[config.mk]
export PLATFORM = asap7
export DESIGN_NAME = snn_step_scheduler_flat
export DESIGN_NICKNAME = d
export VERILOG_FILES = /design/src/rtl/snn_pkg.sv /design/src/rtl/snn_step_scheduler_if.sv /design/src/rtl/snn_step_timer.sv /design/src/rtl/snn_step_scheduler.sv /design/src/flat_wrapper.sv
export SDC_FILE = /design/constraint.sdc
export NUM_CORES = 1
export LEC_CHECK = 0
export BUFFER_PORTS_ARGS = -buffer_cell BUFx2_ASAP7_75t_R
export CORE_MARGIN = 2.5
export CORE_UTILIZATION = 28
export CORNER = BC
export CTS_BUF_LIST = BUFx4_ASAP7_75t_R BUFx8_ASAP7_75t_R
export CTS_CLUSTER_DIAMETER = 30
export CTS_CLUSTER_SIZE = 40
export DETAILED_ROUTE_END_ITERATION = 7
export PLACE_DENSITY = 0.48
export SETUP_SLACK_MARGIN = 30.0
export SKIP_LAST_GASP = 1
export SLEW_MARGIN = 0
export SYNTH_ARGS = -nofsm -noshare
export SYNTH_HDL_FRONTEND = slang
export SYNTH_SLANG_ARGS = --single-unit
[constraint.sdc]
# times in ps, capacitances in fF
create_clock -name clk -period 1120 [get_ports clk]
set_clock_uncertainty 10 [all_clocks]
set_input_delay 224 -clock clk [delete_from_list [all_inputs] [get_ports clk]]
set_output_delay 224 -clock clk [all_outputs]
set_load 1 [all_outputs]
[src/rtl/snn_pkg.sv]
// Shared types and default constants for the SNN step scheduler slice.
package snn_pkg;

  typedef enum logic [1:0] {
    IDLE,
    CAPTURE,
    SWEEP,
    COMMIT
  } state_t;

  localparam logic [23:0] DEF_PERIOD = 24'd10_000;
  localparam int unsigned ADDR_W     = 4;
  localparam int unsigned DATA_W     = 8;

endpackage

[src/rtl/snn_step_scheduler_if.sv]
// Config-write, shared-memory and neuron-update handshake bundle.
// The master modport is the scheduler side; the slave modport is the datapath/SPI side.
interface snn_step_scheduler_if #(
  parameter int unsigned N_NEURONS = 3,
  parameter int unsigned N_INPUTS  = 3,
  parameter int unsigned ADDR_W    = snn_pkg::ADDR_W,
  parameter int unsigned DATA_W    = snn_pkg::DATA_W
);
  import snn_pkg::*;

  localparam int unsigned IDX_W = (N_NEURONS > 1) ? $clog2(N_NEURONS) : 1;

  logic              cfg_req;
  logic [ADDR_W-1:0] cfg_addr;
  logic [DATA_W-1:0] cfg_wdata;
  logic              cfg_gnt;

  logic              mem_we;
  logic [ADDR_W-1:0] mem_addr;
  logic [DATA_W-1:0] mem_wdata;

  logic                upd_valid;
  logic [IDX_W-1:0]    upd_idx;
  logic [N_INPUTS-1:0] upd_spikes;
  logic                upd_ready;
  logic                upd_fire;

  modport master (
    input  cfg_req, cfg_addr, cfg_wdata, upd_ready, upd_fire,
    output cfg_gnt, mem_we, mem_addr, mem_wdata, upd_valid, upd_idx, upd_spikes
  );

  modport slave (
    output cfg_req, cfg_addr, cfg_wdata, upd_ready, upd_fire,
    input  cfg_gnt, mem_we, mem_addr, mem_wdata, upd_valid, upd_idx, upd_spikes
  );

endinterface

[src/rtl/snn_step_timer.sv]
// Programmable timestep counter: emits a one-cycle tick every eff_period enabled cycles.
module snn_step_timer #(
  parameter int unsigned         PERIOD_W   = 24,
  parameter logic [PERIOD_W-1:0] DEF_PERIOD = snn_pkg::DEF_PERIOD
) (
  input  logic                clk,
  input  logic                rst_n,
  input  logic                ena,
  input  logic [PERIOD_W-1:0] period,
  output logic                tick
);
  import snn_pkg::*;

  logic [PERIOD_W-1:0] cnt_q;
  logic [PERIOD_W-1:0] eff_period;

  // Period 0 selects the default; >= compare lets a shrinking period take effect at once.
  always_comb begin
    eff_period = (period == '0) ? DEF_PERIOD : period;
    tick       = ena && (cnt_q >= (eff_period - PERIOD_W'(1)));
  end

  // Counter advances only while enabled and restarts on each tick.
  always_ff @(posedge clk or negedge rst_n) begin
    if (!rst_n) begin
      cnt_q <= '0;
    end else if (ena) begin
      cnt_q <= tick ? '0 : cnt_q + PERIOD_W'(1);
    end
  end

endmodule

[src/rtl/snn_step_scheduler.sv]
// Timestep controller: accumulates input spikes, sweeps the shared neuron-update
// datapath once per step, commits the fired pattern, and grants config writes between sweeps.
module snn_step_scheduler #(
  parameter int unsigned         N_NEURONS  = 3,
  parameter int unsigned         N_INPUTS   = 3,
  parameter int unsigned         PERIOD_W   = 24,
  parameter logic [PERIOD_W-1:0] DEF_PERIOD = snn_pkg::DEF_PERIOD,
  parameter int unsigned         ADDR_W     = snn_pkg::ADDR_W,
  parameter int unsigned         DATA_W     = snn_pkg::DATA_W
) (
  input  logic                 clk,
  input  logic                 rst_n,
  input  logic                 ena,
  input  logic [PERIOD_W-1:0]  period,
  input  logic [N_INPUTS-1:0]  spikes_in,
  snn_step_scheduler_if.master bus,
  output logic [N_NEURONS-1:0] spikes_out,
  output logic                 step_tick,
  output logic [7:0]           step_cnt,
  output logic                 busy,
  output logic                 overrun
);
  import snn_pkg::*;

  localparam int unsigned      IDX_W    = (N_NEURONS > 1) ? $clog2(N_NEURONS) : 1;
  localparam logic [IDX_W-1:0] LAST_IDX = IDX_W'(N_NEURONS - 1);

  state_t               state_q, state_d;
  logic [N_INPUTS-1:0]  sync1_q, sync2_q, acc_q, upd_spikes_q;
  logic [IDX_W-1:0]     idx_q;
  logic [N_NEURONS-1:0] next_out_q;
  logic                 tick, tick_pend_q, leave_idle, cfg_gnt_w;
  logic [ADDR_W-1:0]    mem_addr_w;
  logic [DATA_W-1:0]    mem_wdata_w;

  snn_step_timer #(
    .PERIOD_W  (PERIOD_W),
    .DEF_PERIOD(DEF_PERIOD)
  ) u_timer (
    .clk   (clk),
    .rst_n (rst_n),
    .ena   (ena),
    .period(period),
    .tick  (tick)
  );

  // State register.
  always_ff @(posedge clk or negedge rst_n) begin
    if (!rst_n) state_q <= IDLE;
    else        state_q <= state_d;
  end

  // Next-state and handshake outputs; config is granted only in an IDLE cycle with no pending tick.
  always_comb begin
    state_d     = state_q;
    leave_idle  = 1'b0;
    cfg_gnt_w   = 1'b0;
    step_tick   = 1'b0;
    mem_addr_w  = '0;
    mem_wdata_w = '0;
    unique case (state_q)
      IDLE: begin
        if (tick_pend_q) begin
          state_d    = CAPTURE;
          leave_idle = 1'b1;
        end else begin
          cfg_gnt_w = bus.cfg_req;
        end
      end
      CAPTURE: state_d = SWEEP;
      SWEEP:   if (bus.upd_ready && idx_q == LAST_IDX) state_d = COMMIT;
      COMMIT: begin
        step_tick = 1'b1;
        state_d   = IDLE;
      end
      default: state_d = IDLE;
    endcase
    if (cfg_gnt_w) begin
      mem_addr_w  = bus.cfg_addr;
      mem_wdata_w = bus.cfg_wdata;
    end
  end

  assign bus.cfg_gnt    = cfg_gnt_w;
  assign bus.mem_we     = cfg_gnt_w;
  assign bus.mem_addr   = mem_addr_w;
  assign bus.mem_wdata  = mem_wdata_w;
  assign bus.upd_valid  = (state_q == SWEEP);
  assign bus.upd_idx    = (state_q == SWEEP) ? idx_q : '0;
  assign bus.upd_spikes = upd_spikes_q;
  assign busy           = (state_q != IDLE);

  // Input sync, spike accumulation, tick bookkeeping and per-step sweep/commit registers.
  // A tick coinciding with the IDLE exit re-arms tick_pend instead of counting as lost.
  always_ff @(posedge clk or negedge rst_n) begin
    if (!rst_n) begin
      sync1_q      <= '0;
      sync2_q      <= '0;
      acc_q        <= '0;
      upd_spikes_q <= '0;
      tick_pend_q  <= 1'b0;
      overrun      <= 1'b0;
      idx_q        <= '0;
      next_out_q   <= '0;
      spikes_out   <= '0;
      step_cnt     <= '0;
    end else begin
      sync1_q     <= spikes_in;
      sync2_q     <= sync1_q;
      tick_pend_q <= (tick_pend_q && !leave_idle) || tick;
      if (tick && tick_pend_q && !leave_idle) overrun <= 1'b1;

      if (state_q == CAPTURE) begin
        upd_spikes_q <= acc_q | sync2_q;
        acc_q        <= '0;
        next_out_q   <= '0;
        idx_q        <= '0;
      end else begin
        acc_q <= acc_q | sync2_q;
      end

      if (state_q == SWEEP && bus.upd_ready) begin
        next_out_q[idx_q] <= bus.upd_fire;
        if (idx_q != LAST_IDX) idx_q <= idx_q + IDX_W'(1);
      end

      if (state_q == COMMIT) begin
        spikes_out <= next_out_q;
        step_cnt   <= step_cnt + 8'd1;
      end
    end
  end

endmodule

[src/flat_wrapper.sv]
// flat-port wrapper written by rule: the top's interface ports become plain ports
module snn_step_scheduler_flat import snn_pkg::*;
#(
  parameter int unsigned         N_NEURONS  = 3,
  parameter int unsigned         N_INPUTS   = 3,
  parameter int unsigned         PERIOD_W   = 24,
  parameter logic [PERIOD_W-1:0] DEF_PERIOD = snn_pkg::DEF_PERIOD,
  parameter int unsigned         ADDR_W     = snn_pkg::ADDR_W,
  parameter int unsigned         DATA_W     = snn_pkg::DATA_W
)
  (clk, rst_n, ena, period, spikes_in, spikes_out, step_tick, step_cnt, busy, overrun, bus_cfg_req, bus_cfg_addr, bus_cfg_wdata, bus_upd_ready, bus_upd_fire, bus_cfg_gnt, bus_mem_we, bus_mem_addr, bus_mem_wdata, bus_upd_valid, bus_upd_idx, bus_upd_spikes);
  snn_step_scheduler_if #(.N_NEURONS(N_NEURONS), .N_INPUTS(N_INPUTS), .ADDR_W(ADDR_W), .DATA_W(DATA_W)) bus_i ();
  input  logic clk;
  input  logic rst_n;
  input  logic ena;
  input  logic [PERIOD_W-1:0] period;
  input  logic [N_INPUTS-1:0] spikes_in;
  output logic [N_NEURONS-1:0] spikes_out;
  output logic step_tick;
  output logic [7:0] step_cnt;
  output logic busy;
  output logic overrun;
  input wire logic [$bits(bus_i.cfg_req)-1:0] bus_cfg_req;
  input wire logic [$bits(bus_i.cfg_addr)-1:0] bus_cfg_addr;
  input wire logic [$bits(bus_i.cfg_wdata)-1:0] bus_cfg_wdata;
  input wire logic [$bits(bus_i.upd_ready)-1:0] bus_upd_ready;
  input wire logic [$bits(bus_i.upd_fire)-1:0] bus_upd_fire;
  output wire logic [$bits(bus_i.cfg_gnt)-1:0] bus_cfg_gnt;
  output wire logic [$bits(bus_i.mem_we)-1:0] bus_mem_we;
  output wire logic [$bits(bus_i.mem_addr)-1:0] bus_mem_addr;
  output wire logic [$bits(bus_i.mem_wdata)-1:0] bus_mem_wdata;
  output wire logic [$bits(bus_i.upd_valid)-1:0] bus_upd_valid;
  output wire logic [$bits(bus_i.upd_idx)-1:0] bus_upd_idx;
  output wire logic [$bits(bus_i.upd_spikes)-1:0] bus_upd_spikes;
  assign bus_i.cfg_req = bus_cfg_req;
  assign bus_i.cfg_addr = bus_cfg_addr;
  assign bus_i.cfg_wdata = bus_cfg_wdata;
  assign bus_i.upd_ready = bus_upd_ready;
  assign bus_i.upd_fire = bus_upd_fire;
  assign bus_cfg_gnt = bus_i.cfg_gnt;
  assign bus_mem_we = bus_i.mem_we;
  assign bus_mem_addr = bus_i.mem_addr;
  assign bus_mem_wdata = bus_i.mem_wdata;
  assign bus_upd_valid = bus_i.upd_valid;
  assign bus_upd_idx = bus_i.upd_idx;
  assign bus_upd_spikes = bus_i.upd_spikes;
  snn_step_scheduler #(.N_NEURONS(N_NEURONS), .N_INPUTS(N_INPUTS), .PERIOD_W(PERIOD_W), .DEF_PERIOD(DEF_PERIOD), .ADDR_W(ADDR_W), .DATA_W(DATA_W)) u_core (.clk(clk), .rst_n(rst_n), .ena(ena), .period(period), .spikes_in(spikes_in), .bus(bus_i), .spikes_out(spikes_out), .step_tick(step_tick), .step_cnt(step_cnt), .busy(busy), .overrun(overrun));
endmodule
==> flow_summary.toml, run 1 <==
[flow_run]
max_cap_violations = 0

[routing]
drt-m2-wl_um = 585
viasPerCell = 6.35
routed_wl_um = 1240
drt_pass1_iterations = 3
m3_wirelength_um = 507
drc = 0
dr_wl_m4_um = 119
ant_nets = 0
drt-wirelength-per-cell_um = 1.91
vias = 4099
first_iter_violations = 113

[yosys]
synth_area_um2 = 56.8
netlist_instances = 417
ys_ff_latch = 56
ys_warn_count = 1
ys_seq_area_share_pct = 37.4
syn_avg_cell_area_um2 = 0.136
synthArstFlopShare_pct = 100
yosysUniqueCellTypes = 45
synth_comb_area_leader = "simple AND/OR/NAND/NOR gates"
synthAdderAreaFrac_pct = 0.231
synth-xor-area-share_pct = 7.91
synth_compound_area_share_pct = 17.2
synth_top_cells_by_area = "DFFASRHQNx1 37%, XNOR2x2 6.5%, AND3x1 5.5%"
yosys.area_share.simple_pct = 30.9
yosysTopAreaCell = "DFFASRHQNx1"
ys.flop_type = "DFFASRHQNx1"
synth.top_cells.by_count = "56 x DFFASRHQNx1, 50 x INVx1, 36 x AND3x1"
yosysMostFrequentCell = "DFFASRHQNx1"
netlist.area_leader.share_pct = 37.4

[timing]
hold_violations = 0
hold_ws_ps = 21.1
tightestPinTransition_ps = 204
fin_crit_ps = 583
fmaxAchievable_mhz = 1720
fin_setup_tns_ps = 0
setup_viol_count_final = 0
slew_headroom_pct = 36.4
fin_crit_sh_pct = 52.0
drv_slew = 0
rsz0062_at_grt = "false"

[cells_and_area]
fin_area_um2 = 67.3
finish.utilization_pct = 33.7
diodes = 0
fin_cells = 646
syn2layout_area_growth_pct = 18.5
nets = 586
drive_gt1_share_pct = 38.7

[floorplanning]
coreArea_um2 = 199
fp.dieW_um = 19.2
die_h_um = 19.2
num_rows = 52
pin_count = 79
start_util_pct = 28.5
dieArea_um2 = 370

[cts]
cts_root_buf = "BUFx4"
cts_max_path_buffers = 2
cts_tree = "built"
hold_buffers = 0
cts_setup_buffers = 0
htree_num_levels = 2
clkTransAtPathRegs_ps = 22
cts.sinks = 56
cts-buffers-inserted = 5
cts.repair.resized = 0
clk_latency_ps = 45

[pwr]
combPwrFrac_pct = 43.8
power.share.clock_pct = 14.0
p_leak_nw = 36.5
switching_share_pct = 36.9
power.internal_mw = 0.169
switchingPower_mw = 0.0985
power_frac_seq_pct = 42.3
vdd_ir_drop_max_mv = 1.32
powerDensity_mw_per_mm2 = 3970

[worst_hold_path]
worstHoldPathType = "reg -> reg"

[setup_path]
crit_fanout = 26
critical_path_class = "in -> reg"
endpoint_kind = "register"
cp-start-kind = "primary input"
worstPathRequired_ps = 1150
arrival_ps = 612
reg2reg_slack_ps = 715

[global_routing]
grt_use_total_pct = 3.91
m3_usage_pct = 6.85
grt_max_degree = 57
grt_pass1_vias = 3785
busiest_layer = "M2"
grt_pass1_wl_um = 1900
use_m2_pct = 9.93
grt_use_m4_pct = 1.61
overflow = 0

[place]
dp.cells = 638
io_buffers = 78
placed_area_um2 = 66.5
place_congestion = 0.513
hpwl_um = 993

[run_status]
status = "complete, no violations"
worst paths after layout:
| kind | start | endpoint | cells after the start |
|---|---|---|---|
| setup / recovery | period[11] | u_core.u_timer.cnt_q[4] | 10 |
| hold / removal | u_core.sync1_q[2] | u_core.sync2_q[2] | 1 |
| setup reg to reg | u_core.u_timer.cnt_q[3] | u_core.u_timer.cnt_q[22] | 10 |
| hold reg to reg | u_core.sync1_q[2] | u_core.sync2_q[2] | 1 |
| max in group asynchronous | rst_n | u_core.u_timer.cnt_q[3] | 1 |
| min in group asynchronous | rst_n | u_core.spikes_out[1] | 1 |
cell usage in the layout (no fill, tap or decap), types with 10 or more instances in the layout:
| cell type | instances |
|---|---|
| OAI21x1 | 11 |
| AND3x1 | 36 |
| AND2x2 | 24 |
| BUFx2 | 78 |
| OR4x1 | 13 |
| OR2x2 | 11 |
| AO21x1 | 19 |
| DFFASRHQNx1 | 56 |
| AOI21x1 | 10 |
| NOR2x1 | 12 |
| XNOR2x2 | 23 |
| TIEHIx1 | 56 |
| NAND2x1 | 27 |
| INVx1 | 50 |
| OA21x2 | 23 |
| OR3x1 | 18 |
area by class of cell:
| class | instances | area, um^2 |
|---|---|---|
| Clock buffer | 6 | 0.612 |
| Clock inverter | 2 | 0.131 |
| Fill cell | 1014 | 132 |
| Inverter | 50 | 2.19 |
| Multi-Input combinational cell | 294 | 31.9 |
| Sequential cell | 56 | 21.2 |
| Tap cell | 104 | 3.03 |
| Tie cell | 56 | 2.45 |
| Timing Repair Buffer | 78 | 5.69 |
registers in the layout (all words and copies together), names as in the netlist:
register and count:
u_core.u_timer.cnt_q 24, u_core.step_cnt 8, u_core.acc_q 3, u_core.bus.upd_spikes 3
u_core.next_out_q 3, u_core.spikes_out 3, u_core.sync1_q 3, u_core.sync2_q 3
u_core.idx_q 2, u_core.state_q 2, u_core.overrun 1, u_core.tick_pend_q 1
metal layers:
layer | share of wire, % | vias to the layer above
M1 | - | 1630
M2 | 47 | 2278
M3 | 41 | 171
M4 | 9.6 | 20
M5 | 1.9 | 0
M6 | 0 | 0
M7 | 0 | -
stage by stage:
step / setup WS [ps] / total power, mW
6_report: 537 / 0.267
5_1_grt: 530 / 0.279
4_1_cts: 543 / 0.271
3_5_place_dp: 495 / 0.233
3_3_place_gp: 499 / 0.232
2_1_floorplan: 577 / 0.204
worst max-delay path, stage by stage:
cell and delay, ps:
BUFx2 13, OR4x1 58, OR3x2 47, OR5x1 50
OR4x1 34, AO32x1 28, OR5x1 30, OR5x1 30
OA21x2 44, OA211x2 46
power by group through the flow:
stage          registers, mW  clock network [mW]  logic [mW]
6_report               0.113              0.0373       0.117
5_1_grt                0.115              0.0404       0.123
4_1_cts                0.113              0.0390       0.118
3_5_place_dp           0.115                   0       0.118
3_3_place_gp           0.115                   0       0.117
2_1_floorplan          0.108                   0      0.0967
cell families (layout without fill, tap and decap cells):
kind of cell,Yosys count,count (layout)
AND/OR/NAND/NOR,181,181
buffers and inverters,66,136
other,1,56
XOR/XNOR,28,28
adder cells (fa/ha/maj),1,1
AO/OA/AOI/OAI,84,84
flip-flops,56,56
(Power assumes the default switching activity.)
==> run 2, diff against run 1 <==
- clock period: 1120 -> 605 ps (I/O delays scaled with it)
==> flow_summary.toml, run 2 (synthesized netlist as in run 1, its figures left out) <==
[cts]
cts_tree = "built"
hold_buffers = 0
clkTransAtPathRegs_ps = 21
cts_setup_buffers = 0
cts.sinks = 56
htree_num_levels = 2
cts.repair.resized = 0
cts_root_buf = "BUFx4"
clk_latency_ps = 45
cts-buffers-inserted = 5
cts_max_path_buffers = 2

[floorplanning]
fp.dieW_um = 19.2
start_util_pct = 28.5
dieArea_um2 = 370
coreArea_um2 = 199
die_h_um = 19.2
num_rows = 52
pin_count = 79

[pwr]
p_leak_nw = 36.8
vdd_ir_drop_max_mv = 2.38
powerDensity_mw_per_mm2 = 7470

[cells_and_area]
diodes = 0
top_register = "u_core.u_timer.cnt_q"
nets = 587
largest_reg_flops = 24
top_regs = "u_core.u_timer.cnt_q x24, u_core.step_cnt x8"
syn2layout_area_growth_pct = 18.9
finish.utilization_pct = 33.9
drive_gt1_share_pct = 38.9
fin_cells = 647
layout_commonest_cell = "BUFx2"
final_cell_mix = "78 x BUFx2, 56 x DFFASRHQNx1, 56 x TIEHIx1"

[routing]
ant_nets = 0
drt_pass1_iterations = 3
drt-wirelength-per-cell_um = 1.92
viasPerCell = 6.31
first_iter_violations = 134
drc = 0
routed_wl_um = 1250
vias = 4084

[timing]
setup_viol_count_final = 0
drv_slew = 0
rsz0062_at_grt = "false"
fin_crit_sh_pct = 76.1
hold_violations = 0
fin_crit_ps = 460
slew_headroom_pct = 34.7
fin_setup_tns_ps = 0
fmaxAchievable_mhz = 2170
tightestPinTransition_ps = 209
fin_ws_ps = 145

[setup_path]
r2r-start = "u_core.u_timer.cnt_q[3]"
crit_fanout = 26
arrival_ps = 491
endpoint_kind = "register"
r2r-end = "u_core.u_timer.cnt_q[22]"
worstPathRequired_ps = 636
cp-start-kind = "primary input"
rr_worst_depth = 10
reg2reg_slack_ps = 198
critical_path_class = "in -> reg"

[worst_hold_path]
worstHoldPathCells = 1
worstHoldPathType = "reg -> reg"
worstHoldStart = "u_core.sync1_q[1]"
worstHoldEndpoint = "u_core.sync2_q[1]"

[global_routing]
grt_use_total_pct = 3.93
overflow = 0
grt_pass1_wl_um = 1910
grt_max_degree = 57
grt_pass1_vias = 3761

[run_status]
status = "complete, no violations"

[flow_run]
max_cap_violations = 0

[place]
pre_cts_ws_ps = 99.7
io_buffers = 78
hpwl_um = 997
place_congestion = 0.518
dp.cells = 639
## run 2: where the power goes
part | total [mW] | internal [mW] | leakage (nW) | switching, mW
Combinational | 0.217 | 0.123 | 29.9 | 0.0942
Clock | 0.0783 | 0.0352 | 0.685 | 0.0431
Sequential | 0.209 | 0.164 | 6.22 | 0.0450
## run 2: area by class of cell
type,count,area (um^2)
clock buffers,8,0.889
fillers,994,132
repair buffers,79,5.77
well taps,104,3.03
inverters,50,2.19
multi-input cells,294,31.9
flip-flops and latches,56,21.2
tie cells,56,2.45
## run 2: stage by stage
stage | cell area [um^2] | total power, mW | hold WS (ps)
2_1_floorplan | 59.2 | 0.378 | 20.8
3_3_place_gp | 66.6 | 0.430 | 21.0
3_5_place_dp | 66.6 | 0.432 | 21.3
4_1_cts | 67.5 | 0.510 | 21.5
5_1_grt | 67.5 | 0.525 | 22.4
6_report | 67.5 | 0.504 | 21.5
## run 2: how the worst max path moves through the flow
stage	start	end	slack [ps]	cells after the start
3_3_place_gp	period[11]	u_core.u_timer.cnt_q[4]	106	11
4_1_cts	period[11]	u_core.u_timer.cnt_q[4]	148	11
5_1_grt	period[11]	u_core.u_timer.cnt_q[4]	132	11
6_report	period[11]	u_core.u_timer.cnt_q[4]	145	11
2_1_floorplan	ena	u_core.u_timer.cnt_q[22]	165	10
3_5_place_dp	period[11]	u_core.u_timer.cnt_q[4]	100	11
## run 2: worst max-delay path, cell delays in order
cell and delay (ps):
BUFx2 14, OR4x1 27, BUFx3 23, OR3x2 36, OR5x1 49, OR4x1 34, AO32x1 28, OR5x1 30
OR5x1 30, OA21x2 44, OA211x2 46
## run 2: layer usage
layer / vias to the layer above / global-route usage [%] / routed length (um)
M1: 1632 / - / -
M6: 0 / 0 / 0
M3: 147 / 6.88 / 516
M7: - / 0 / 0
M4: 20 / 1.72 / 115
M2: 2285 / 9.92 / 589
M5: 0 / 0.751 / 24
==> run 3, diff against run 2 <==
- PLACE_DENSITY: 0.48 -> 0.49
- clock period: 605 -> 390 ps (I/O delays scaled with it)
==> flow_summary.toml, run 3 (synthesized netlist as in run 1, its figures left out) <==
[setup_path]
arrival_ps = 374
reg2reg_slack_ps = 40
crit_fanout = 4
critical-path-slowest-cell = "DFFASRHQNx1"
r2r-end = "u_core.u_timer.cnt_q[22]"
critical_path_class = "reg -> reg"
cp_cell_sequence = "OR2x4, OR5x1, OR5x2, OR4x2, OR4x2, OR3x2, OR3x2, OR2x2, XOR2x2, AND2x4"
rr_worst_depth = 10
endpoint_kind = "register"
crit_path_max_incr_delay_ps = 50
worstPathRequired_ps = 413
cp-start-kind = "register"
worstSetupEndpoint = "u_core.u_timer.cnt_q[22]"
critPathLaunch = "u_core.u_timer.cnt_q[0]"
r2r-start = "u_core.u_timer.cnt_q[0]"

[pwr]
powerDensity_mw_per_mm2 = 11100
combPwrFrac_pct = 45.9
switchingPower_mw = 0.292
switching_share_pct = 36.8
power.share.clock_pct = 14.2
power.internal_mw = 0.503
vdd_ir_drop_max_mv = 2.71
p_leak_nw = 41.5
power_frac_seq_pct = 40.0

[cells_and_area]
top_regs = "u_core.u_timer.cnt_q x24, u_core.step_cnt x8"
largest_reg_flops = 24
top_register = "u_core.u_timer.cnt_q"
syn2layout_area_growth_pct = 25.7
layout_commonest_cell = "BUFx2"
fillers = 986
diodes = 0
final_cell_mix = "78 x BUFx2, 56 x DFFASRHQNx1, 56 x TIEHIx1"
finish.utilization_pct = 35.8
drive_gt1_share_pct = 43.5
nets = 630

[routing]
first_iter_violations = 97
ant_nets = 0
routed_wl_um = 1310
drt-wirelength-per-cell_um = 1.90
vias = 4325
drt_pass1_iterations = 2
drc = 0
viasPerCell = 6.27

[timing]
slew_headroom_pct = 37.7
rsz0062_at_grt = "false"
fmaxAchievable_mhz = 2850
hold_violations = 0
tightestPinTransition_ps = 199
setup_viol_count_final = 0
fin_crit_ps = 350
fin_crit_sh_pct = 89.9
fin_setup_tns_ps = 0
drv_slew = 0

[cts]
htree_num_levels = 2
cts_tree = "built"
cts-buffers-inserted = 5
cts.sinks = 56
clkTransAtPathRegs_ps = 24
cts_root_buf = "BUFx4"
cts_max_path_buffers = 2
clk_latency_ps = 45
hold_buffers = 0

[floorplanning]
die_h_um = 19.2
start_util_pct = 28.5
coreArea_um2 = 199
num_rows = 52
dieArea_um2 = 370
fp.dieW_um = 19.2
pin_count = 79

[global_routing]
grt_use_total_pct = 4.16
overflow = 0
grt_pass1_wl_um = 2030
grt_pass1_vias = 3959
grt_max_degree = 57

[place]
hpwl_um = 1090
place_congestion = 0.557
io_buffers = 78

[run_status]
status = "complete, no violations"

[worst_hold_path]
worstHoldPathType = "reg -> reg"

[flow_run]
max_cap_violations = 0
## run 3: through the flow
step	worst slack (ps)	hold WS [ps]	total power, mW	instance area (um^2)	std cells
2_1_floorplan	1.42	20.8	0.587	59.2	472
3_3_place_gp	2.12	21.1	0.684	70.4	680
3_5_place_dp	0.132	21.4	0.687	70.4	680
4_1_cts	35.1	17.9	0.802	71.3	689
5_1_grt	33.6	16.3	0.830	71.4	690
6_report	39.5	19.5	0.795	71.4	690
## run 3: power groups by stage
stage                     combinational, mW  sequential, mW  clock (mW)
after floorplan                       0.278           0.309           0
after global placement                0.358           0.326           0
after detailed placement              0.361           0.326           0
after CTS                             0.367           0.319       0.116
after global routing                  0.385           0.324       0.121
final                                 0.365           0.318       0.113
## run 3: cell type report
| type | count | area [um^2] | share of cell area (%) |
|---|---|---|---|
| clock buffers | 6 | 0.612 | 0.858 |
| tie cells | 56 | 2.45 | 3.43 |
| flip-flops and latches | 56 | 21.2 | 29.7 |
| clock inverters | 2 | 0.190 | 0.266 |
| inverters | 50 | 2.20 | 3.08 |
| repair buffers | 122 | 9.71 | 13.6 |
| well taps | 104 | 3.03 | 4.25 |
| multi-input cells | 294 | 31.9 | 44.8 |
## run 3: metal layers
layer	up-vias	global-route usage, %	wire [um]
M4	16	2.05	140
M1	1718	-	-
M2	2402	9.84	579
M6	0	0	0
M5	0	0.795	27
M3	189	7.67	563
M7	-	0	0
## run 3: worst max-delay path, delay by kind of cell (launching register included)
| family | cells | cell delay [ps] |
|---|---|---|
| AND/OR/NAND/NOR | 9 | 251 |
| flip-flops | 1 | 50 |
| XOR/XNOR | 1 | 26 |
## run 3: what timing repair did
| action | CTS | global route |
|---|---|---|
| endpoints found under the setup margin | 1 | 1 |
| setup buffers | 1 | 1 |
| resized for setup | 0 | 0 |
## run 3: worst min path at each step
stage / cells after the start / startpoint / slack, ps / end
after detailed placement: 1 / u_core.sync1_q[0] / 21 / u_core.sync2_q[0]
after CTS: 1 / spikes_in[1] / 18 / u_core.sync1_q[1]
after global routing: 1 / spikes_in[1] / 16 / u_core.sync1_q[1]
final: 1 / u_core.sync1_q[1] / 19 / u_core.sync2_q[1]
after global placement: 1 / u_core.sync1_q[1] / 21 / u_core.sync2_q[1]
after floorplan: 1 / u_core.sync1_q[0] / 21 / u_core.sync2_q[0]
